Note: the PDK is modified. The flow below ran on IHP SG13G2 with a modified .lib file, in which the cells' delays, pin capacitances and power were randomly rescaled. The results are therefore not those of the original IHP SG13G2. The other PDK files (.lef, .gds, wire RC) are unchanged.

### src/rtl/led_seq_pkg.sv
// led_seq_pkg -- shared defaults for the LED blink sequencer.
//   DIV_BITS_DEF : default width of the tick-period input
//   PAT_LEN_DEF  : default pattern length in bits
//   PWM_BITS_DEF : default brightness resolution
//   CLK_HZ       : HFOSC system clock frequency feeding clkin
package led_seq_pkg;

  localparam int DIV_BITS_DEF = 28;
  localparam int PAT_LEN_DEF  = 16;
  localparam int PWM_BITS_DEF = 4;
  localparam int CLK_HZ       = 48_000_000;

endpackage

### src/rtl/led_blink_seq_tick_prescaler.sv
// tick_prescaler -- programmable tick generator for the LED sequencer.
// Ports:
//   clkin  in  system clock, rising edge
//   rst_n  in  asynchronous active-low reset
//   enable in  count while high, hold count at 0 while low
//   div    in  tick period in clkin cycles (0 and 1 both mean every cycle)
//   tick   out combinational, high in the last cycle of each period
module tick_prescaler
  import led_seq_pkg::*;
#(
  parameter int DIV_BITS = DIV_BITS_DEF
) (
  input  logic                clkin,
  input  logic                rst_n,
  input  logic                enable,
  input  logic [DIV_BITS-1:0] div,
  output logic                tick
);

  logic [DIV_BITS-1:0] cnt_q;
  logic [DIV_BITS-1:0] cnt_d;
  logic                at_end;

  always_comb begin
    // The >= compare also catches div being lowered below the running count:
    // that cycle ticks and the period restarts cleanly from 0.
    at_end = (div <= DIV_BITS'(1)) || (cnt_q >= (div - DIV_BITS'(1)));
    tick   = enable && at_end;
    cnt_d  = cnt_q + DIV_BITS'(1);
    if (!enable || at_end) begin
      cnt_d = '0;
    end
  end

  always_ff @(posedge clkin or negedge rst_n) begin
    if (!rst_n) begin
      cnt_q <= '0;
    end else begin
      cnt_q <= cnt_d;
    end
  end

endmodule

### src/rtl/led_blink_seq.sv
// led_blink_seq -- shifts a blink pattern out to an LED, one bit per tick,
// with a one-deep pending buffer that swaps in at pattern wrap.
// Ports:
//   clkin      in  system clock (HFOSC), rising edge
//   rst_n      in  asynchronous active-low reset
//   div        in  tick period in clkin cycles
//   enable     in  run the sequencer
//   pat_data   in  new pattern, bit 0 shown first
//   pat_valid  in  pat_data offered
//   pat_ready  out pending buffer empty
//   brightness in  PWM duty level (only used with PWM compiled in)
//   led        out registered LED level to the open-drain pad driver
//   wrap       out one-cycle pulse after the tick that wraps the bit index
// Build option: define LED_BLINK_SEQ_PWM_EN to gate the LED with a
// free-running PWM counter compared against brightness.
module led_blink_seq
  import led_seq_pkg::*;
#(
  parameter int DIV_BITS = DIV_BITS_DEF,
  parameter int PAT_LEN  = PAT_LEN_DEF,
  parameter int PWM_BITS = PWM_BITS_DEF
) (
  input  logic                clkin,
  input  logic                rst_n,
  input  logic [DIV_BITS-1:0] div,
  input  logic                enable,
  input  logic [PAT_LEN-1:0]  pat_data,
  input  logic                pat_valid,
  output logic                pat_ready,
  input  logic [PWM_BITS-1:0] brightness,
  output logic                led,
  output logic                wrap
);

  localparam int IDX_W = (PAT_LEN > 1) ? $clog2(PAT_LEN) : 1;
  localparam logic [IDX_W-1:0] IDX_LAST = IDX_W'(PAT_LEN - 1);

  logic               tick;
  logic               at_last;
  logic               accept;
  logic               load;
  logic               pwm_on;
  logic [IDX_W-1:0]   idx_q,       idx_d;
  logic [PAT_LEN-1:0] active_q,    active_d;
  logic [PAT_LEN-1:0] pend_q,      pend_d;
  logic               pend_full_q, pend_full_d;
  logic               led_q,       led_d;
  logic               wrap_q,      wrap_d;

  tick_prescaler #(
    .DIV_BITS(DIV_BITS)
  ) u_prescaler (
    .clkin (clkin),
    .rst_n (rst_n),
    .enable(enable),
    .div   (div),
    .tick  (tick)
  );

`ifdef LED_BLINK_SEQ_PWM_EN
  logic [PWM_BITS-1:0] pwm_cnt_q;

  always_ff @(posedge clkin or negedge rst_n) begin
    if (!rst_n) begin
      pwm_cnt_q <= '0;
    end else begin
      pwm_cnt_q <= pwm_cnt_q + PWM_BITS'(1);
    end
  end

  assign pwm_on = (pwm_cnt_q < brightness);
`else
  logic unused_brightness;

  assign unused_brightness = ^brightness;
  assign pwm_on            = 1'b1;
`endif

  always_comb begin
    at_last = (idx_q == IDX_LAST);
    accept  = pat_valid && !pend_full_q;
    // While stopped there is no pattern on show, so a pending one is taken
    // immediately rather than waiting for a wrap that will never come.
    load    = pend_full_q && (!enable || (tick && at_last));

    idx_d = idx_q;
    if (!enable) begin
      idx_d = '0;
    end else if (tick) begin
      idx_d = at_last ? '0 : idx_q + IDX_W'(1);
    end

    active_d    = load ? pend_q : active_q;
    pend_d      = accept ? pat_data : pend_q;
    // accept and load are exclusive: accept needs the buffer empty, load full.
    pend_full_d = pend_full_q;
    if (accept) begin
      pend_full_d = 1'b1;
    end else if (load) begin
      pend_full_d = 1'b0;
    end

    wrap_d = tick && at_last;
    led_d  = enable && active_q[idx_q] && pwm_on;
  end

  always_ff @(posedge clkin or negedge rst_n) begin
    if (!rst_n) begin
      idx_q       <= '0;
      active_q    <= '0;
      pend_q      <= '0;
      pend_full_q <= 1'b0;
      led_q       <= 1'b0;
      wrap_q      <= 1'b0;
    end else begin
      idx_q       <= idx_d;
      active_q    <= active_d;
      pend_q      <= pend_d;
      pend_full_q <= pend_full_d;
      led_q       <= led_d;
      wrap_q      <= wrap_d;
    end
  end

  assign pat_ready = !pend_full_q;
  assign led       = led_q;
  assign wrap      = wrap_q;

endmodule

### config.mk
export PLATFORM = ihp-sg13g2
export DESIGN_NAME = led_blink_seq
export DESIGN_NICKNAME = d
export VERILOG_FILES = /design/src/rtl/led_seq_pkg.sv /design/src/rtl/led_blink_seq_tick_prescaler.sv /design/src/rtl/led_blink_seq.sv
export SDC_FILE = /design/constraint.sdc
export NUM_CORES = 1
export LEC_CHECK = 0
export ABC_AREA = 1
export CORE_ASPECT_RATIO = 0.5
export CORE_MARGIN = 25
export CORE_UTILIZATION = 35
export CTS_BUF_LIST = sg13g2_buf_8
export CTS_CLUSTER_SIZE = 6
export DETAILED_ROUTE_END_ITERATION = 7
export DONT_BUFFER_PORTS = 1
export LIB_FILES = /design/modified/sg13g2_stdcell_typ_1p20V_25C.lib
export PLACE_DENSITY_LB_ADDON = 0.15
export SYNTH_ARGS = -nofsm -noshare
export SYNTH_HDL_FRONTEND = slang
export SYNTH_HIERARCHICAL = 1
export SYNTH_SLANG_ARGS = --single-unit
### constraint.sdc
create_clock -name clkin -period 6.9 [get_ports clkin]
set_input_delay 1.38 -clock clkin [delete_from_list [all_inputs] [get_ports clkin]]
set_output_delay 1.38 -clock clkin [all_outputs]
set_load 0.02 [all_outputs]
### ihp-sg13g2_excerpts/config.mk
# Some lines of ihp-sg13g2/config.mk
# A value set with ?= is a default, which the design's own settings replace.
export DONT_USE_CELLS += \
sg13g2_lgcp_1 \
sg13g2_sighold \
sg13g2_slgcp_1 \
sg13g2_dfrbp_2
export MIN_ROUTING_LAYER    ?= Metal2
export MAX_ROUTING_LAYER    ?= Metal5
### ihp-sg13g2_excerpts/tech.lef
# Some lines of ihp-sg13g2/lef/sg13g2_tech.lef
LAYER Metal1
  TYPE ROUTING ;
  DIRECTION HORIZONTAL ;
  PITCH 0.42 ;
  WIDTH 0.16 ;
END Metal1
LAYER Metal2
  TYPE ROUTING ;
  DIRECTION VERTICAL ;
  PITCH 0.48 ;
  WIDTH 0.20 ;
END Metal2
LAYER Metal3
  TYPE ROUTING ;
  DIRECTION HORIZONTAL ;
  PITCH 0.42 ;
  WIDTH 0.20 ;
END Metal3
LAYER Metal4
  TYPE ROUTING ;
  DIRECTION VERTICAL ;
  PITCH 0.48 ;
  WIDTH 0.20 ;
END Metal4
LAYER Metal5
  TYPE ROUTING ;
  DIRECTION HORIZONTAL ;
  PITCH 0.42 ;
  WIDTH 0.20 ;
END Metal5
# Some lines of ihp-sg13g2/lef/sg13g2_stdcell.lef
SITE CoreSite
  CLASS CORE ;
  SIZE 0.48 BY 3.78 ;
END CoreSite
### ihp-sg13g2_excerpts/setRC.tcl
# Some lines of ihp-sg13g2/setRC.tcl
# kohm/um and pF/um, for estimates until the routed wires are extracted.
set_layer_rc -layer Metal2 -resistance 2.53519E-03 -capacitance 1.69121E-04
set_layer_rc -layer Metal3 -resistance 1.54329E-03 -capacitance 1.82832E-04
set_layer_rc -layer Metal4 -resistance 6.31424E-04 -capacitance 1.66454E-04
set_layer_rc -layer Metal5 -resistance 6.84051E-04 -capacitance 8.57431E-05
set_wire_rc -signal -resistance 2.07259E-03 -capacitance 1.73072E-04
set_wire_rc -clock -resistance 2.48603E-03 -capacitance 1.44812E-04
### ihp-sg13g2_excerpts/modified/cells.lib
/* modified .lib: these are not the original PDK's values */
/* An excerpt, not the whole library; the values are the modified ones that the flow read. Cells:
   for some kinds of gate, the type with the most total area after synthesis of run 1. Some cells of
   the worst setup path after synthesis of run 1 are included. Some of that path's arcs have their
   delay table, with only the index points near the path's slews and loads. Of an arc's conditions,
   only those that set its delay on the path are kept. The other tables are samples, cut to their
   first index points. Other cells, attributes and tables are omitted. */
/* /design/modified/sg13g2_stdcell_typ_1p20V_25C.lib (modified) */
library (sg13g2_stdcell_typ_1p20V_25C) {
  delay_model : table_lookup;
  capacitive_load_unit (1,pf);
  leakage_power_unit : "1pW";
  time_unit : "1ns";
  voltage_unit : "1V";
  nom_voltage : 1.2;
  power_lut_template (POWER_7x7ds1) {
    variable_1 : input_transition_time;
    variable_2 : total_output_net_capacitance;
  }
  lu_table_template (TIMING_DELAY_7x7ds1) {
    variable_1 : input_net_transition;
    variable_2 : total_output_net_capacitance;
  }
  power_lut_template (passive_POWER_7x1ds1) {
    variable_1 : input_transition_time;
  }
  cell (sg13g2_a21oi_1) {
    area : 9.072;
    cell_leakage_power : 60.6728;
    pin (Y) {
      direction : "output";
      function : "!((A1*A2)+B1)";
    }
    pin (A1) {
      direction : "input";
      capacitance : 0.00259197;
    }
    pin (A2) {
      direction : "input";
      capacitance : 0.00262256;
    }
    pin (B1) {
      direction : "input";
      capacitance : 0.00247533;
    }
  }
  cell (sg13g2_a21oi_2) {
    area : 14.5152;
    pin (Y) {
      direction : "output";
      function : "!((A1*A2)+B1)";
      timing () {
        related_pin : "A2";
        timing_sense : negative_unate;
        timing_type : combinational;
        cell_fall (TIMING_DELAY_7x7ds1) {
          index_1 ("0.0186, 0.0966");
          index_2 ("0.001, 0.0468");
          values ( \
            "0.0366526, 0.124132", \
            "0.0618305, 0.157781" \
          );
        }
      }
    }
    pin (A1) {
      direction : "input";
      capacitance : 0.00499921;
    }
    pin (A2) {
      direction : "input";
      capacitance : 0.00522904;
    }
    pin (B1) {
      direction : "input";
      capacitance : 0.00485049;
    }
  }
  cell (sg13g2_and3_1) {
    area : 12.7008;
    cell_leakage_power : 85.064;
    pin (X) {
      direction : "output";
      function : "(A*B*C)";
      timing () {
        related_pin : "B";
        timing_sense : positive_unate;
        timing_type : combinational;
        cell_rise (TIMING_DELAY_7x7ds1) {
          index_1 ("0.0186, 0.0966");
          index_2 ("0.001, 0.0234");
          values ( \
            "0.082257, 0.144895", \
            "0.107718, 0.170954" \
          );
        }
      }
    }
    pin (A) {
      direction : "input";
      capacitance : 0.00281465;
    }
    pin (B) {
      direction : "input";
      capacitance : 0.002791;
    }
    pin (C) {
      direction : "input";
      capacitance : 0.00279995;
    }
  }
  cell (sg13g2_buf_8) {
    area : 23.5872;
    cell_leakage_power : 290.93;
    pin (X) {
      direction : "output";
      function : "A";
      timing () {
        related_pin : "A";
        timing_sense : positive_unate;
        timing_type : combinational;
        cell_rise (TIMING_DELAY_7x7ds1) {
          index_1 ("0.0966, 0.174, 0.3294, 0.6408");
          index_2 ("0.001, 0.1872, 0.312");
          values ( \
            "0.121782, 0.218004, 0.274837", \
            "0.153759, 0.252533, 0.309244", \
            "0.199997, 0.304573, 0.360825", \
            "0.263749, 0.380748, 0.436086" \
          );
        }
      }
    }
    pin (A) {
      direction : "input";
      capacitance : 0.00753789;
    }
  }
  cell (sg13g2_dfrbpq_1) {
    area : 48.9888;
    cell_leakage_power : 219.522;
    pin (Q) {
      direction : "output";
      function : "IQ";
      timing () {
        related_pin : "CLK";
        timing_sense : non_unate;
        timing_type : rising_edge;
        cell_rise (TIMING_DELAY_7x7ds1) {
          index_1 ("0.0186, 0.0966");
          index_2 ("0.001, 0.0234");
          values ( \
            "0.218837, 0.310178", \
            "0.271436, 0.363583" \
          );
        }
      }
    }
    pin (CLK) {
      direction : "input";
      capacitance : 0.00252041;
      internal_power () {
        rise_power (passive_POWER_7x1ds1) {
          index_1 ("0.0186, 0.0966, 0.174");
          values ( \
            "0.0173435, 0.016737, 0.0167784" \
          );
        }
      }
    }
    pin (D) {
      direction : "input";
      capacitance : 0.00129185;
    }
    pin (RESET_B) {
      direction : "input";
      capacitance : 0.00462886;
    }
    ff (IQ,IQN) {
      clear : "RESET_B'";
      clocked_on : "CLK";
      next_state : "D";
    }
  }
  cell (sg13g2_inv_1) {
    area : 5.4432;
    cell_leakage_power : 22.6812;
    pin (Y) {
      direction : "output";
      function : "!(A)";
    }
    pin (A) {
      direction : "input";
      capacitance : 0.0031542;
    }
  }
  cell (sg13g2_inv_2) {
    area : 7.2576;
    pin (Y) {
      direction : "output";
      function : "!(A)";
      timing () {
        related_pin : "A";
        timing_sense : negative_unate;
        timing_type : combinational;
        cell_fall (TIMING_DELAY_7x7ds1) {
          index_1 ("0.0966, 0.174");
          index_2 ("0.001, 0.0468");
          values ( \
            "0.0345603, 0.118421", \
            "0.0433918, 0.152702" \
          );
        }
      }
    }
    pin (A) {
      direction : "input";
      capacitance : 0.00624237;
    }
  }
  cell (sg13g2_nand2_1) {
    area : 7.2576;
    cell_leakage_power : 30.8733;
    pin (Y) {
      direction : "output";
      function : "!(A*B)";
    }
    pin (A) {
      direction : "input";
      capacitance : 0.00343426;
    }
    pin (B) {
      direction : "input";
      capacitance : 0.00354396;
    }
  }
  cell (sg13g2_nand2_2) {
    area : 10.8864;
    pin (Y) {
      direction : "output";
      function : "!(A*B)";
      timing () {
        related_pin : "A";
        timing_sense : negative_unate;
        timing_type : combinational;
        cell_fall (TIMING_DELAY_7x7ds1) {
          index_1 ("0.0966, 0.174, 0.3294, 0.6408");
          index_2 ("0.001, 0.0468");
          values ( \
            "0.0681299, 0.237839", \
            "0.0846432, 0.28818", \
            "0.10687, 0.367384", \
            "0.139077, 0.485423" \
          );
        }
      }
    }
    pin (A) {
      direction : "input";
      capacitance : 0.00665403;
    }
    pin (B) {
      direction : "input";
      capacitance : 0.00679862;
    }
  }
  cell (sg13g2_nor2_1) {
    area : 7.2576;
    cell_leakage_power : 36.4863;
    pin (Y) {
      direction : "output";
      function : "!(A+B)";
      internal_power () {
        related_pin : "B";
        rise_power (POWER_7x7ds1) {
          index_1 ("0.0186, 0.0966");
          index_2 ("0.001, 0.0234, 0.039");
          values ( \
            "0.00380024, 0.00451104, 0.00451531", \
            "0.00365832, 0.00408012, 0.00414054" \
          );
        }
      }
    }
    pin (A) {
      direction : "input";
      capacitance : 0.00340556;
    }
    pin (B) {
      direction : "input";
      capacitance : 0.00326935;
    }
  }
  cell (sg13g2_nor2_2) {
    area : 10.8864;
    pin (Y) {
      direction : "output";
      function : "!(A+B)";
      timing () {
        related_pin : "B";
        timing_sense : negative_unate;
        timing_type : combinational;
        cell_rise (TIMING_DELAY_7x7ds1) {
          index_1 ("0.0966, 0.174, 0.3294");
          index_2 ("0.001, 0.0234");
          values ( \
            "0.0686079, 0.177212", \
            "0.0826542, 0.214945", \
            "0.102134, 0.272646" \
          );
        }
      }
    }
    pin (A) {
      direction : "input";
      capacitance : 0.00649972;
    }
    pin (B) {
      direction : "input";
      capacitance : 0.00627684;
    }
  }
  cell (sg13g2_o21ai_1) {
    area : 9.072;
    cell_leakage_power : 94.98;
    pin (Y) {
      direction : "output";
      function : "!((A1+A2)*B1)";
      timing () {
        related_pin : "A1";
        timing_sense : negative_unate;
        timing_type : combinational;
        cell_rise (TIMING_DELAY_7x7ds1) {
          index_1 ("0.0186, 0.0966, 0.174");
          index_2 ("0.001, 0.0234");
          values ( \
            "0.0735256, 0.24599", \
            "0.104883, 0.281635", \
            "0.125272, 0.312142" \
          );
        }
      }
    }
    pin (A1) {
      direction : "input";
      capacitance : 0.00377614;
    }
    pin (A2) {
      direction : "input";
      capacitance : 0.00374147;
    }
    pin (B1) {
      direction : "input";
      capacitance : 0.00359479;
    }
  }
  cell (sg13g2_or2_1) {
    area : 9.072;
    cell_leakage_power : 66.6391;
    pin (X) {
      direction : "output";
      function : "(A+B)";
      timing () {
        related_pin : "A";
        timing_sense : positive_unate;
        timing_type : combinational;
        cell_rise (TIMING_DELAY_7x7ds1) {
          index_1 ("0.0186, 0.0966, 0.174");
          index_2 ("0.001, 0.0234, 0.039");
          values ( \
            "0.0586214, 0.127235, 0.172405", \
            "0.0972716, 0.166429, 0.211655", \
            "0.122197, 0.192259, 0.237441" \
          );
        }
      }
    }
    pin (A) {
      direction : "input";
      capacitance : 0.00318469;
    }
    pin (B) {
      direction : "input";
      capacitance : 0.00296328;
    }
  }
  cell (sg13g2_xnor2_1) {
    area : 14.5152;
    cell_leakage_power : 72.0638;
    pin (Y) {
      direction : "output";
      function : "!(A^B)";
      timing () {
        related_pin : "B";
        timing_sense : positive_unate;
        timing_type : combinational;
        when : "A";
        cell_rise (TIMING_DELAY_7x7ds1) {
          index_1 ("0.0186, 0.0966");
          index_2 ("0.001, 0.0234");
          values ( \
            "0.060584, 0.120057", \
            "0.0892946, 0.150109" \
          );
        }
      }
      internal_power () {
        related_pin : "B";
        rise_power (POWER_7x7ds1) {
          index_1 ("0.0186, 0.0966");
          index_2 ("0.001, 0.0234");
          values ( \
            "0.0103411, 0.0102981", \
            "0.00990271, 0.0101077" \
          );
        }
      }
    }
    pin (A) {
      direction : "input";
      capacitance : 0.00618397;
    }
    pin (B) {
      direction : "input";
      capacitance : 0.00559714;
    }
  }
}
(results with the modified .lib)
# Word level (Yosys, flattened, before mapping)
# Index checks and enable logic that the tools add are counted.
# totals
reg_bits,67
inputBits,52
out_inout_bits,3
word_cells,34
# classes
add_sub_neg,3
order_cmp,3
eq_ne,2
n_mux,8
n_reduce_logical,11
# ops
operator,count
"28-bit by 1-bit adder with 28-bit output, second input constant",1
28-bit greater-or-equal comparator,1
"28-bit by 1-bit <= comparator with 1-bit output, second input constant",1
28-bit 2-to-1 mux,1
"28-bit by 1-bit subtractor with 28-bit output, second input constant",1
4-bit 2-to-1 mux,3
1-bit logical AND,5
"4-bit by 5-bit < comparator with 1-bit output, second input constant",1
"4-bit by 1-bit adder with 4-bit output, second input constant",1
1-bit binary-select mux with 4-bit select,1
"4-bit equality test, second input constant",1
1-bit logical OR,3
1-bit 2-to-1 mux,3
1-bit zero test,2
"2-bit by 1-bit != test with 1-bit output, second input constant",1
2-bit nonzero test,1

# Longest topological paths before layout
# Gate-level depths: netlist of run 1.
# depth
depth_word,9
ltp_mapped,33
ltp_nobuf,32

# Modules after synthesis
# The synthesis of run 1 kept the hierarchy.
# modules_own_cells
module,n_inst,cells_each,area_per_inst_um2,seq_area_each_um2
tick_prescaler,1,316,4220.0,1371.7
led_blink_seq,1,199,3322.2,1910.6

# Least setup slack after synthesis of run 1
# OpenSTA, ideal clock, no wires.
# synth_timing
kind,input to register
start,input div[6]
end,register active_q[4]
setup_time_ns,0.167
t_arrival_ns,4.292
required_ns,6.733
slack_ns,2.441
stages,22
path_buffers,1
cell_sequence,nor4_2 > nand2_2 > nor2_2 > inv_2 > nor4_2 > nand2_2 > nor2_2 > inv_2 > nor2_1 > xnor2_1 > nor2_1 > a21oi_2 > nor2b_2 > and3_1 > a21oi_2 > nor2b_1 > nor2_2 > nor2_1 > nor2b_2 > buf_8 > nor2_2 > a21oi_2
# synth_via
elab_chain_cells,7
elab_cells_between_ends,8
cone_classes,1 x add/sub; 2 x order compare; 5 x reduce/logical
# synth_lines
item,line_no,text
start: declaration,led_blink_seq.sv:25,"input logic [DIV_BITS-1:0] div,"
28-bit by 1-bit subtractor with 28-bit output,led_blink_seq_tick_prescaler.sv:27,at_end = (div <= DIV_BITS'(1)) || (cnt_q >= (div - DIV_BITS'(1)));
28-bit greater-or-equal comparator,led_blink_seq_tick_prescaler.sv:27,
1-bit logical OR *,led_blink_seq_tick_prescaler.sv:27,
1-bit logical AND *,led_blink_seq_tick_prescaler.sv:28,tick = enable && at_end;
via tick,led_blink_seq.sv:38,logic tick;
1-bit logical AND *,led_blink_seq.sv:84,load = pend_full_q && (!enable || (tick && at_last));
1-bit logical OR *,led_blink_seq.sv:84,
1-bit logical AND *,led_blink_seq.sv:84,
end signal: assignment,led_blink_seq.sv:117,active_q <= active_d;
end: declaration,led_blink_seq.sv:44,"logic [PAT_LEN-1:0] active_q, active_d;"
# The timed path passes the listed nets; every way through them passes the cells marked *.
# A chain may end at the register's enable or synchronous reset.

# Final worst setup path of run 1
# layout_timing
start,input div[6]
end,register active_q[7]
# Same word-level chain as after synthesis.

# Use of the excerpt's cells after synthesis of run 1
# synth_cells_by_type
cell_type,count,total_area_um2
dfrbpq_1,67,3282.2
xnor2_1,42,609.6
nor2_1,64,464.5
inv_1,83,451.8
a21oi_1,44,399.2
and3_1,28,355.6
nor2_2,28,304.8
a21oi_2,19,275.8
nand2_1,32,232.2
o21ai_1,20,181.4
buf_8,5,117.9
or2_1,4,36.3
nand2_2,3,32.7
inv_2,3,21.8
types not in the excerpt (19),73,776.3
total,515,7542.2

# Cell delays on the worst setup path before layout of run 1
# OpenSTA, ideal clock, no wires.
# synth_launch
kind,input to register
port_arrival_ns,1.3800
# synth_arcs
cell_type,arc,edge_in_out,in_slew_ns,load_cap_pF,cell_delay_ns
nor4_2,A->Y,fall->rise,0.0000,0.0102,0.2134
nand2_2,A->Y,rise->fall,0.1945,0.0212,0.1807
nor2_2,B->Y,fall->rise,0.1418,0.0120,0.1368
inv_2,A->Y,rise->fall,0.1151,0.0124,0.0590
nor4_2,D->Y,fall->rise,0.0415,0.0346,0.3633
nand2_2,A->Y,rise->fall,0.4590,0.0170,0.2238
nor2_2,B->Y,fall->rise,0.1788,0.0145,0.1637
inv_2,A->Y,rise->fall,0.1371,0.0124,0.0634
nor2_1,B->Y,fall->rise,0.0451,0.0056,0.0950
xnor2_1,B->Y,rise->rise,0.0919,0.0060,0.1011
nor2_1,B->Y,rise->fall,0.0798,0.0047,0.0671
a21oi_2,B1->Y,fall->rise,0.0580,0.0030,0.0536
nor2b_2,B_N->Y,rise->rise,0.0409,0.0082,0.1470
and3_1,B->X,rise->rise,0.0777,0.0053,0.1137
a21oi_2,A2->Y,rise->fall,0.0369,0.0097,0.0596
nor2b_1,A->Y,fall->rise,0.0450,0.0127,0.1522
nor2_2,A->Y,rise->fall,0.1657,0.0087,0.1072
nor2_1,B->Y,fall->rise,0.0693,0.0030,0.0840
nor2b_2,B_N->Y,rise->rise,0.0716,0.0297,0.2518
buf_8,A->X,rise->rise,0.1862,0.0523,0.1847
nor2_2,B->Y,rise->fall,0.0598,0.0047,0.0481
a21oi_2,B1->Y,fall->rise,0.0380,0.0013,0.0428
# synth_capture
t_arrival_ns,4.2922
required_ns,6.7329
slack_ns,2.4406

(results with the modified .lib)
==> results.sh, run 1 <==
export IMPL_status="complete, but fails checks"
export IMPL_violations="fanout limit"
export IMPL_place_detailed_instances=518
export IMPL_max_cap_violations=0
export IMPL_tap_cells=0
export IMPL_synth_cell_area_um2=7540
export IMPL_total_power_consumption_of_the_routed_design_mw=1.39
export IMPL_first_pass_iters=4
export IMPL_grt_overflow=0
export IMPL_clk_root_buffer_cell="sg13g2_buf_8"
export IMPL_worst_skew_pair_late_latency_ps=290
export IMPL_cts_max_level=4
export IMPL_seq_power_share=0.678
export IMPL_drc=0
export IMPL_vias=3073
export IMPL_gp_routability_congestion=0.478
export IMPL_grt_pass1_vias=3239
export IMPL_report_final_slew_viol_count=0
export IMPL_groute_usage_overall=0.0415
export IMPL_layout_cells_non_filler=548
export IMPL_cts_hold_buf=0
export IMPL_holdCritPathClass="register to register"
export IMPL_postSynthNetCount=567
export IMPL_tritoncts_clock_tree="done"
export IMPL_placed_area_um2=7480
export IMPL_finish_instance_area_um2=7950
export IMPL_dieArea_um2=39600
export IMPL_pwr_density_cell_nw_per_um2=175
export IMPL_finalSetupViolCount=0
export IMPL_required_time_at_the_endpoint_of_the_critical_path_ps=7020
export IMPL_dr_first_iter_drc_count=97
export IMPL_cpPeakStageDelay_ps=320
export IMPL_maxClockFrequency_mhz=198
export IMPL_number_of_clock_sinks=67
export IMPL_wl_um=11900
export IMPL_synth_area_leaders="sg13g2_dfrbpq_1 44%, sg13g2_xnor2_1 8.1%, sg13g2_nor2_1 6.2%, sg13g2_inv_1 6.0%, sg13g2_a21oi_1 5.3%"
export IMPL_layout_core_utilization=0.376
export IMPL_pwr_share_comb=0.073
export IMPL_internal_power_mw=1.22
export IMPL_ys_ff_latch=67
export IMPL_coreArea_um2=21100
export IMPL_first_pass_grt_wire_length_um=19300
export IMPL_synth_largest_area_cell="sg13g2_dfrbpq_1"
export IMPL_port_buffers=0
export IMPL_vdd_drop_max_mv=2.45
export IMPL_finalCriticalPeriod_ps=5050
export IMPL_fin_skew_ps=5.40
export IMPL_synthCells=515
export IMPL_final_hold_violation_count=0
export IMPL_dieWidth_um=258
export IMPL_cts_buffers=17
export IMPL_share_of_post_route_cells_with_drive_strength_above_1=0.146
export IMPL_design_final_nets=589
export IMPL_cts_buffer_depth=2
export IMPL_worst_setup_hold_path_clk_slew_ps=40
export IMPL_drv_fanout=1
export IMPL_postCtsResizedCells=0
export IMPL_critPathCaptureType="register"
export IMPL_yosysWarningCount=4
export IMPL_critical_path_startpoint_type="input pin"
export IMPL_synth_yosys_seq_area_share=0.435
export IMPL_io_pin_count=55
export IMPL_p_leak_nw=471
export IMPL_n_antenna_cell=0
export IMPL_crit_path_top_delay_cell="sg13g2_buf_1"
export IMPL_rsz0062_at_grt="false"
export IMPL_grt_antenna_before_repair=0
export IMPL_synth_lib_cells_used_distinct=33
export IMPL_route_detailed_vias_per_inst=5.61
export IMPL_synthDominantCellAreaShare=0.435
export IMPL_clkPwrFrac=0.249
export IMPL_swShare=0.122
export IMPL_largest_net_degree_at_the_start_of_global_routing=68
export IMPL_arrival_ps=5170
export IMPL_dp_final_hpwl_um=9230
export IMPL_die_h_um=154
export IMPL_fillCellCount=1374
export IMPL_flow_area_growth_from_synthesis_pct=5.36
export IMPL_critical_path_peak_fanout=8
export IMPL_start_util=0.357
export IMPL_finalCritPeriodShare=0.732
export IMPL_max_slew_margin_rel=0.844
export IMPL_core_rowCount=27
export IMPL_avg_wl_per_cell_um=21.6
export IMPL_worst_slew_pin_slew_ps=392
export IMPL_postcts_setup_bufs=0
export IMPL_syn_avg_cell_area_um2=14.6
export IMPL_drt_antenna_violating_nets=0
export IMPL_finalSetupTns_ps=0
export IMPL_criticalPathCategory="input pin to register"
export IMPL_p_switching_uw=170
worst max-delay path: cells and delay by family:
kind / cells / cell delay [ps]
simple gates: 14 / 2390
compound gates: 5 / 340
buf+inv: 6 / 1070
power groups by stage:
stage | clock (mW) | sequential [mW] | combinational (mW)
6_report | 0.347 | 0.945 | 0.101
5_1_grt | 0.372 | 0.948 | 0.114
4_1_cts | 0.356 | 0.945 | 0.103
3_5_place_dp | 0 | 0.955 | 0.102
3_3_place_gp | 0 | 0.955 | 0.101
2_1_floorplan | 0 | 0.950 | 0.0926
cell usage after synthesis:
master	number
sg13g2_xnor2_1	42
sg13g2_nand2_1	32
sg13g2_and2_1	15
sg13g2_nand3_1	1
sg13g2_nor3_2	1
sg13g2_and3_1	28
sg13g2_nor2_2	28
sg13g2_dfrbpq_1	67
sg13g2_xor2_1	4
sg13g2_inv_1	83
sg13g2_o21ai_1	20
sg13g2_a21oi_1	44
sg13g2_buf_2	4
sg13g2_inv_4	3
sg13g2_nand2_2	3
sg13g2_a22oi_1	8
sg13g2_or2_2	2
sg13g2_buf_8	5
sg13g2_nor4_1	5
sg13g2_nor4_2	2
sg13g2_inv_2	3
sg13g2_nor3_1	9
sg13g2_nor2b_1	5
sg13g2_buf_1	1
sg13g2_nor2_1	64
sg13g2_a21o_1	1
sg13g2_or2_1	4
sg13g2_and4_1	2
sg13g2_a221oi_1	1
sg13g2_nor2b_2	2
sg13g2_a21oi_2	19
sg13g2_nand2b_1	6
sg13g2_nand4_1	1
logic make-up (layout without fill, tap and decap cells):
logic type	after synthesis	in the layout	synth area share
AND/OR/NAND/NOR	210	210	0.259
buffers and inverters	99	132	0.0885
AO/OA/AOI/OAI	93	93	0.129
flip-flops	67	67	0.435
XOR/XNOR	46	46	0.0885
placed cells by master, fill, tap and decap left out, drive strengths merged:
cell type	netlist	final
nand4	1	1
nand2	35	35
nor2b	7	7
inv	89	102
nor3	10	10
nand3	1	1
buf	10	30
and4	2	2
a21o	1	1
dfrbpq	67	67
a221oi	1	1
or2	6	6
a22oi	8	8
a21oi	63	63
xnor2	42	42
xor2	4	4
nor2	92	92
and3	28	28
nor4	7	7
o21ai	20	20
nand2b	6	6
and2	15	15
stage by stage:
step / hold WS (ps) / worst slack [ps]
floorplan: 346 / 2440
global placement: 367 / 1570
detailed placement: 368 / 1490
CTS: 386 / 1790
global route: 404 / 1310
finish: 375 / 1850
final cells by class:
class | count | area [um2] | share of cell area
multi-input combinational | 349 | 3590 | 0.452
clock buffer | 17 | 401 | 0.0505
inverter | 89 | 506 | 0.0637
clock inverter | 13 | 70.8 | 0.00890
timing repair buffer | 13 | 94.3 | 0.0119
sequential | 67 | 3280 | 0.413
registers in the layout, summed over array words and instances (netlist names):
| register | count |
|---|---|
| pend_full_q | 1 |
| pend_q | 16 |
| u_prescaler/cnt_q | 28 |
| led | 1 |
| wrap | 1 |
| active_q | 16 |
| idx_q | 4 |
final timing paths:
| check | start | to | slack [ps] | cells past startpoint |
|---|---|---|---|---|
| worst max-delay path | div[6] | active_q[7]$_DFFE_PN0P_ | 1850 | 25 |
| worst min-delay path | pend_q[5]$_DFFE_PN0P_ | active_q[5]$_DFFE_PN0P_ | 380 | 2 |
| worst max register to register | u_prescaler/cnt_q[0]$_DFF_PN0_ | active_q[7]$_DFFE_PN0P_ | 3650 | 31 |
| worst min register to register | pend_q[5]$_DFFE_PN0P_ | active_q[5]$_DFFE_PN0P_ | 380 | 2 |
| max in group asynchronous | rst_n | u_prescaler/cnt_q[4]$_DFF_PN0_ | 5610 | 0 |
| min in group asynchronous | rst_n | u_prescaler/cnt_q[26]$_DFF_PN0_ | 1230 | 0 |
layer usage:
| layer | vias to the layer above | routed length, um | GRT usage |
|---|---|---|---|
| Metal5 | - | 0 | 0 |
| Metal1 | 1742 | - | - |
| Metal2 | 1327 | 6370 | 0.0960 |
| Metal3 | 4 | 5470 | 0.0723 |
| Metal4 | 0 | 22 | 0 |
No activity file was read; power rests on OpenSTA's default activity.
==> inputs of run 2 (changes only) <==
==> constraint.sdc (replaced) <==
create_clock -name clkin -period 4.55 [get_ports clkin]
set_input_delay 0.91 -clock clkin [delete_from_list [all_inputs] [get_ports clkin]]
set_output_delay 0.91 -clock clkin [all_outputs]
set_load 0.02 [all_outputs]
(results with the modified .lib)
==> results.sh, run 2 (synthesis gave the netlist of run 1 again) <==
export IMPL_status="complete, but fails checks"
export IMPL_violations="fanout limit"
export IMPL_drv_fanout=1
export IMPL_reg2reg_to="active_q[5]$_DFFE_PN0P_"
export IMPL_postcts_setup_bufs=0
export IMPL_gp_routability_congestion=0.478
export IMPL_fin_skew_ps=3.79
export IMPL_largest_register_ffs=28
export IMPL_registers_top_by_ff_count="u_prescaler/cnt_q"
export IMPL_hold_path_cell_count=2
export IMPL_worst_slew_pin_slew_ps=360
export IMPL_p_leak_nw=469
export IMPL_avg_wl_per_cell_um=21.6
export IMPL_post_route_worst_setup_slack_ps=709
export IMPL_io_pin_count=55
export IMPL_critical_path_reg2reg_startpoint="u_prescaler/cnt_q[0]$_DFF_PN0_"
export IMPL_first_pass_grt_wire_length_um=19500
export IMPL_grt_pass1_vias=3308
export IMPL_critical_path_peak_fanout=8
export IMPL_postCtsResizedCells=0
export IMPL_final_hold_violation_count=0
export IMPL_number_of_clock_sinks=67
export IMPL_dieArea_um2=39600
export IMPL_critPathCaptureType="register"
export IMPL_max_cap_violations=0
export IMPL_metal3WireLength_um=5470
export IMPL_finalSetupTns_ps=0
export IMPL_setup_worst_path_start="div[6]"
export IMPL_layout_cells_most_common_list="96 x sg13g2_inv_1, 67 x sg13g2_dfrbpq_1, 64 x sg13g2_nor2_1"
export IMPL_share_of_post_route_cells_with_drive_strength_above_1=0.149
export IMPL_regToRegSetupSlack_ps=1760
export IMPL_critical_path_startpoint_type="input pin"
export IMPL_core_rowCount=27
export IMPL_n_antenna_cell=0
export IMPL_coreArea_um2=21100
export IMPL_maxClockFrequency_mhz=260
export IMPL_route_detailed_vias_per_inst=5.53
export IMPL_finalCriticalPeriod_ps=3840
export IMPL_arrival_ps=3970
export IMPL_drc=0
export IMPL_report_final_slew_viol_count=0
export IMPL_pwr_density_cell_nw_per_um2=264
export IMPL_dr_first_iter_drc_count=123
export IMPL_first_pass_iters=5
export IMPL_cts_hold_buf=0
export IMPL_largest_net_degree_at_the_start_of_global_routing=68
export IMPL_reg_top3="u_prescaler/cnt_q x28, active_q x16, pend_q x16"
export IMPL_wl_um=12000
export IMPL_tritoncts_clock_tree="done"
export IMPL_dp_worst_setup_slack_ps=326
export IMPL_cts_max_level=4
export IMPL_dieWidth_um=258
export IMPL_required_time_at_the_endpoint_of_the_critical_path_ps=4680
export IMPL_holdCritPathClass="register to register"
export IMPL_cts_buffer_depth=2
export IMPL_port_buffers=0
export IMPL_worst_skew_pair_late_latency_ps=290
export IMPL_groute_usage_overall=0.0423
export IMPL_mostFrequentLayoutCell="sg13g2_inv_1"
export IMPL_max_slew_margin_rel=0.857
export IMPL_highest_signal_layer="Metal4"
export IMPL_criticalPathCategory="input pin to register"
export IMPL_metal4_length_um=30
export IMPL_design_final_nets=599
export IMPL_vdd_drop_max_mv=3.16
export IMPL_wl_metal2_um=6540
export IMPL_grt_antenna_before_repair=0
export IMPL_die_h_um=154
export IMPL_flow_area_growth_from_synthesis_pct=6.40
export IMPL_worst_setup_hold_path_clk_slew_ps=40
export IMPL_finalSetupViolCount=0
export IMPL_endpoint="active_q[5]$_DFFE_PN0P_"
export IMPL_vias=3087
export IMPL_layout_cells_non_filler=558
export IMPL_grt_overflow=0
export IMPL_tap_cells=0
export IMPL_clk_root_buffer_cell="sg13g2_buf_8"
export IMPL_place_detailed_instances=528
export IMPL_fillCellCount=1372
export IMPL_start_util=0.357
export IMPL_finalCritPeriodShare=0.844
export IMPL_dp_final_hpwl_um=9270
export IMPL_drt_antenna_violating_nets=0
export IMPL_rsz0062_at_grt="false"
export IMPL_r2r_worst_path_cells=30
export IMPL_cts_buffers=17
## run 2: cell count changes in the layout (fill, tap and decap cells not counted), sizes merged
cell | before | now
buf | 30 | 40
## run 2: metrics by stage
stage | util | area (um2) | hold slack [ps] | power (mW)
2_1_floorplan | - | 7540 | 346 | 1.58
3_3_place_gp | 0.358 | 7550 | 365 | 1.60
3_5_place_dp | 0.358 | 7550 | 368 | 1.61
4_1_cts | 0.380 | 8030 | 385 | 2.13
5_1_grt | 0.380 | 8030 | 398 | 2.18
6_report | 0.380 | 8030 | 380 | 2.11
## run 2: routing by layer
metal	vias up	global-route usage
Metal5	-	0
Metal4	0	0
Metal3	14	0.0721
Metal2	1317	0.0996
Metal1	1756	-
## run 2: worst min-delay path by stage
stage	start	to	slack [ps]
global placement	pend_q[5]$_DFFE_PN0P_	active_q[5]$_DFFE_PN0P_	370
floorplan	pend_q[8]$_DFFE_PN0P_	active_q[8]$_DFFE_PN0P_	350
detailed placement	pend_q[3]$_DFFE_PN0P_	active_q[3]$_DFFE_PN0P_	370
CTS	pend_q[3]$_DFFE_PN0P_	active_q[3]$_DFFE_PN0P_	390
global route	pend_q[1]$_DFFE_PN0P_	active_q[1]$_DFFE_PN0P_	400
finish	pend_q[5]$_DFFE_PN0P_	active_q[5]$_DFFE_PN0P_	380
## run 2: power by group
group	switching, mW	internal, mW
Sequential	0.0266	1.41
Clock	0.162	0.363
Combinational	0.0708	0.0855
Total	0.260	1.85
## run 2: final cells by class
class | instances | area, um2 | area share
Timing Repair Buffer | 23 | 172 | 0.0215
Inverter | 89 | 506 | 0.0631
Clock buffer | 17 | 401 | 0.0500
Sequential cell | 67 | 3280 | 0.409
Multi-Input combinational cell | 349 | 3590 | 0.448
Clock inverter | 13 | 70.8 | 0.00882
## run 2: worst max-delay path, stage by stage
cell and delay [ps]:
sg13g2_nor4_2 240, sg13g2_nand2_2 160, sg13g2_nor2_2 140, sg13g2_inv_2 60, sg13g2_nor4_2 110, sg13g2_buf_1 240
sg13g2_buf_1 210, sg13g2_and2_1 100, sg13g2_xnor2_1 90, sg13g2_nor2_1 70, sg13g2_inv_1 60, sg13g2_nand3_1 160
sg13g2_nor4_1 200, sg13g2_and3_1 140, sg13g2_a21oi_2 80, sg13g2_nor2b_1 140, sg13g2_nor2_2 110, sg13g2_nor2_1 90
sg13g2_nor2b_2 270, sg13g2_buf_2 270, sg13g2_nor2_2 80, sg13g2_a21oi_2 50
==> inputs of run 3 (changes only) <==
==> constraint.sdc (replaced) <==
create_clock -name clkin -period 3.56 [get_ports clkin]
set_input_delay 0.712 -clock clkin [delete_from_list [all_inputs] [get_ports clkin]]
set_output_delay 0.712 -clock clkin [all_outputs]
set_load 0.02 [all_outputs]
(results with the modified .lib)
==> results.sh, run 3 (synthesis gave the netlist of run 1 again) <==
export IMPL_status="complete, but fails checks"
export IMPL_violations="fanout limit"
export IMPL_reg_top3="u_prescaler/cnt_q x28, active_q x16, pend_q x16"
export IMPL_dr_first_iter_drc_count=123
export IMPL_place_detailed_instances=555
export IMPL_final_hold_violation_count=0
export IMPL_cts_buffers=17
export IMPL_maxClockFrequency_mhz=306
export IMPL_worst_skew_pair_late_latency_ps=290
export IMPL_dieWidth_um=258
export IMPL_critical_path_startpoint_type="input pin"
export IMPL_drt_antenna_violating_nets=0
export IMPL_grt_overflow=0
export IMPL_tritoncts_clock_tree="done"
export IMPL_swShare=0.124
export IMPL_layout_cells_most_common_list="96 x sg13g2_inv_1, 67 x sg13g2_dfrbpq_1, 53 x sg13g2_nor2_1"
export IMPL_max_slew_margin_rel=0.874
export IMPL_total_power_consumption_of_the_routed_design_mw=2.74
export IMPL_grt_pass1_vias=3431
export IMPL_layout_cells_non_filler=601
export IMPL_worst_slew_pin_slew_ps=315
export IMPL_dp_final_hpwl_um=9400
export IMPL_crit_path_top_delay_cell="sg13g2_nor4_2"
export IMPL_cpPeakStageDelay_ps=220
export IMPL_criticalPathCategory="input pin to register"
export IMPL_drv_fanout=1
export IMPL_flow_area_growth_from_synthesis_pct=14.6
export IMPL_regToRegSetupSlack_ps=940
export IMPL_arrival_ps=3390
export IMPL_grt_antenna_before_repair=0
export IMPL_dieArea_um2=39600
export IMPL_required_time_at_the_endpoint_of_the_critical_path_ps=3690
export IMPL_coreArea_um2=21100
export IMPL_largest_net_degree_at_the_start_of_global_routing=68
export IMPL_gp_routability_congestion=0.475
export IMPL_drc=0
export IMPL_core_rowCount=27
export IMPL_clkPwrFrac=0.245
export IMPL_mostFrequentLayoutCell="sg13g2_inv_1"
export IMPL_wl_um=12500
export IMPL_pwr_density_cell_nw_per_um2=317
export IMPL_groute_usage_overall=0.0431
export IMPL_worst_setup_hold_path_clk_slew_ps=40
export IMPL_largest_register_ffs=28
export IMPL_fin_skew_ps=4.41
export IMPL_cts_hold_buf=0
export IMPL_clk_root_buffer_cell="sg13g2_buf_8"
export IMPL_max_cap_violations=0
export IMPL_cts_max_level=4
export IMPL_holdCritPathClass="register to register"
export IMPL_crit_path_frequent_cell="sg13g2_buf_1"
export IMPL_finalSetupViolCount=0
export IMPL_number_of_clock_sinks=67
export IMPL_finalCriticalPeriod_ps=3260
export IMPL_route_detailed_vias_per_inst=5.40
export IMPL_critPathCaptureType="register"
export IMPL_first_pass_grt_wire_length_um=20200
export IMPL_n_antenna_cell=0
export IMPL_report_final_slew_viol_count=0
export IMPL_start_util=0.357
export IMPL_registers_top_by_ff_count="u_prescaler/cnt_q"
export IMPL_port_buffers=0
export IMPL_tap_cells=0
export IMPL_design_final_nets=642
export IMPL_p_switching_uw=338
export IMPL_avg_wl_per_cell_um=20.8
export IMPL_cts_buffer_depth=2
export IMPL_pwr_share_comb=0.084
export IMPL_finalCritPeriodShare=0.917
export IMPL_p_leak_nw=453
export IMPL_die_h_um=154
export IMPL_layout_core_utilization=0.409
export IMPL_hold_ws_ps=377
export IMPL_vdd_drop_max_mv=2.75
export IMPL_first_pass_iters=4
export IMPL_critical_path_peak_fanout=8
export IMPL_dp_worst_setup_slack_ps=-111
export IMPL_seq_power_share=0.671
export IMPL_vias=3248
export IMPL_io_pin_count=55
export IMPL_share_of_post_route_cells_with_drive_strength_above_1=0.183
export IMPL_internal_power_mw=2.40
export IMPL_post_route_worst_setup_slack_ps=297
-- run 3: cell count changes in the layout (fill, tap and decap cells not counted), sizes merged --
| cell | previous run | this run |
|---|---|---|
| buf | 40 | 83 |
-- run 3: area by class of cell --
class	instances	area [um2]
Multi-Input combinational cell	349	3670
Sequential cell	67	3280
Clock inverter	13	70.8
Fill cell	1334	12500
Timing Repair Buffer	66	717
Clock buffer	17	401
Inverter	89	506
-- run 3: final timing paths --
path / start / to / depth (start not counted)
max: div[6] / active_q[1]$_DFFE_PN0P_ / 30
min: pend_q[6]$_DFFE_PN0P_ / active_q[6]$_DFFE_PN0P_ / 2
max reg2reg: u_prescaler/cnt_q[0]$_DFF_PN0_ / active_q[1]$_DFFE_PN0P_ / 31
min reg2reg: pend_q[6]$_DFFE_PN0P_ / active_q[6]$_DFFE_PN0P_ / 2
max in group asynchronous: rst_n / active_q[9]$_DFFE_PN0P_ / 0
min in group asynchronous: rst_n / u_prescaler/cnt_q[26]$_DFF_PN0_ / 0
-- run 3: stage by stage --
stage / TNS [ps] / instance area (um2)
finish: 0 / 8640
global route: -569 / 8640
CTS: 0 / 8360
detailed placement: -1350 / 7880
global placement: -929 / 7880
floorplan: -2980 / 7550
-- run 3: routing by layer --
metal	wire length [um]	track usage	share of wire
Metal4	30	0	0.0024
Metal2	6930	0.101	0.55
Metal5	0	0	0
Metal3	5550	0.0737	0.44
-- run 3: power by group through the flow --
stage | logic, mW | clock network, mW | registers [mW]
final | 0.231 | 0.671 | 1.83
after global routing | 0.258 | 0.719 | 1.84
after CTS | 0.217 | 0.686 | 1.83
after detailed placement | 0.216 | 0 | 1.85
after global placement | 0.215 | 0 | 1.85
after floorplan | 0.180 | 0 | 1.84
-- run 3: what timing repair did --
action                     in CTS  in global routing
setup endpoints to repair       0                 16
setup buffers                   0                 19
gates resized for setup         0                 21
-- run 3: critical path: cells and delay by family --
family	cells	cell delay [ps]
xor+xnor	1	80
compound gates	7	470
buf+inv	14	1180
simple gates	8	950
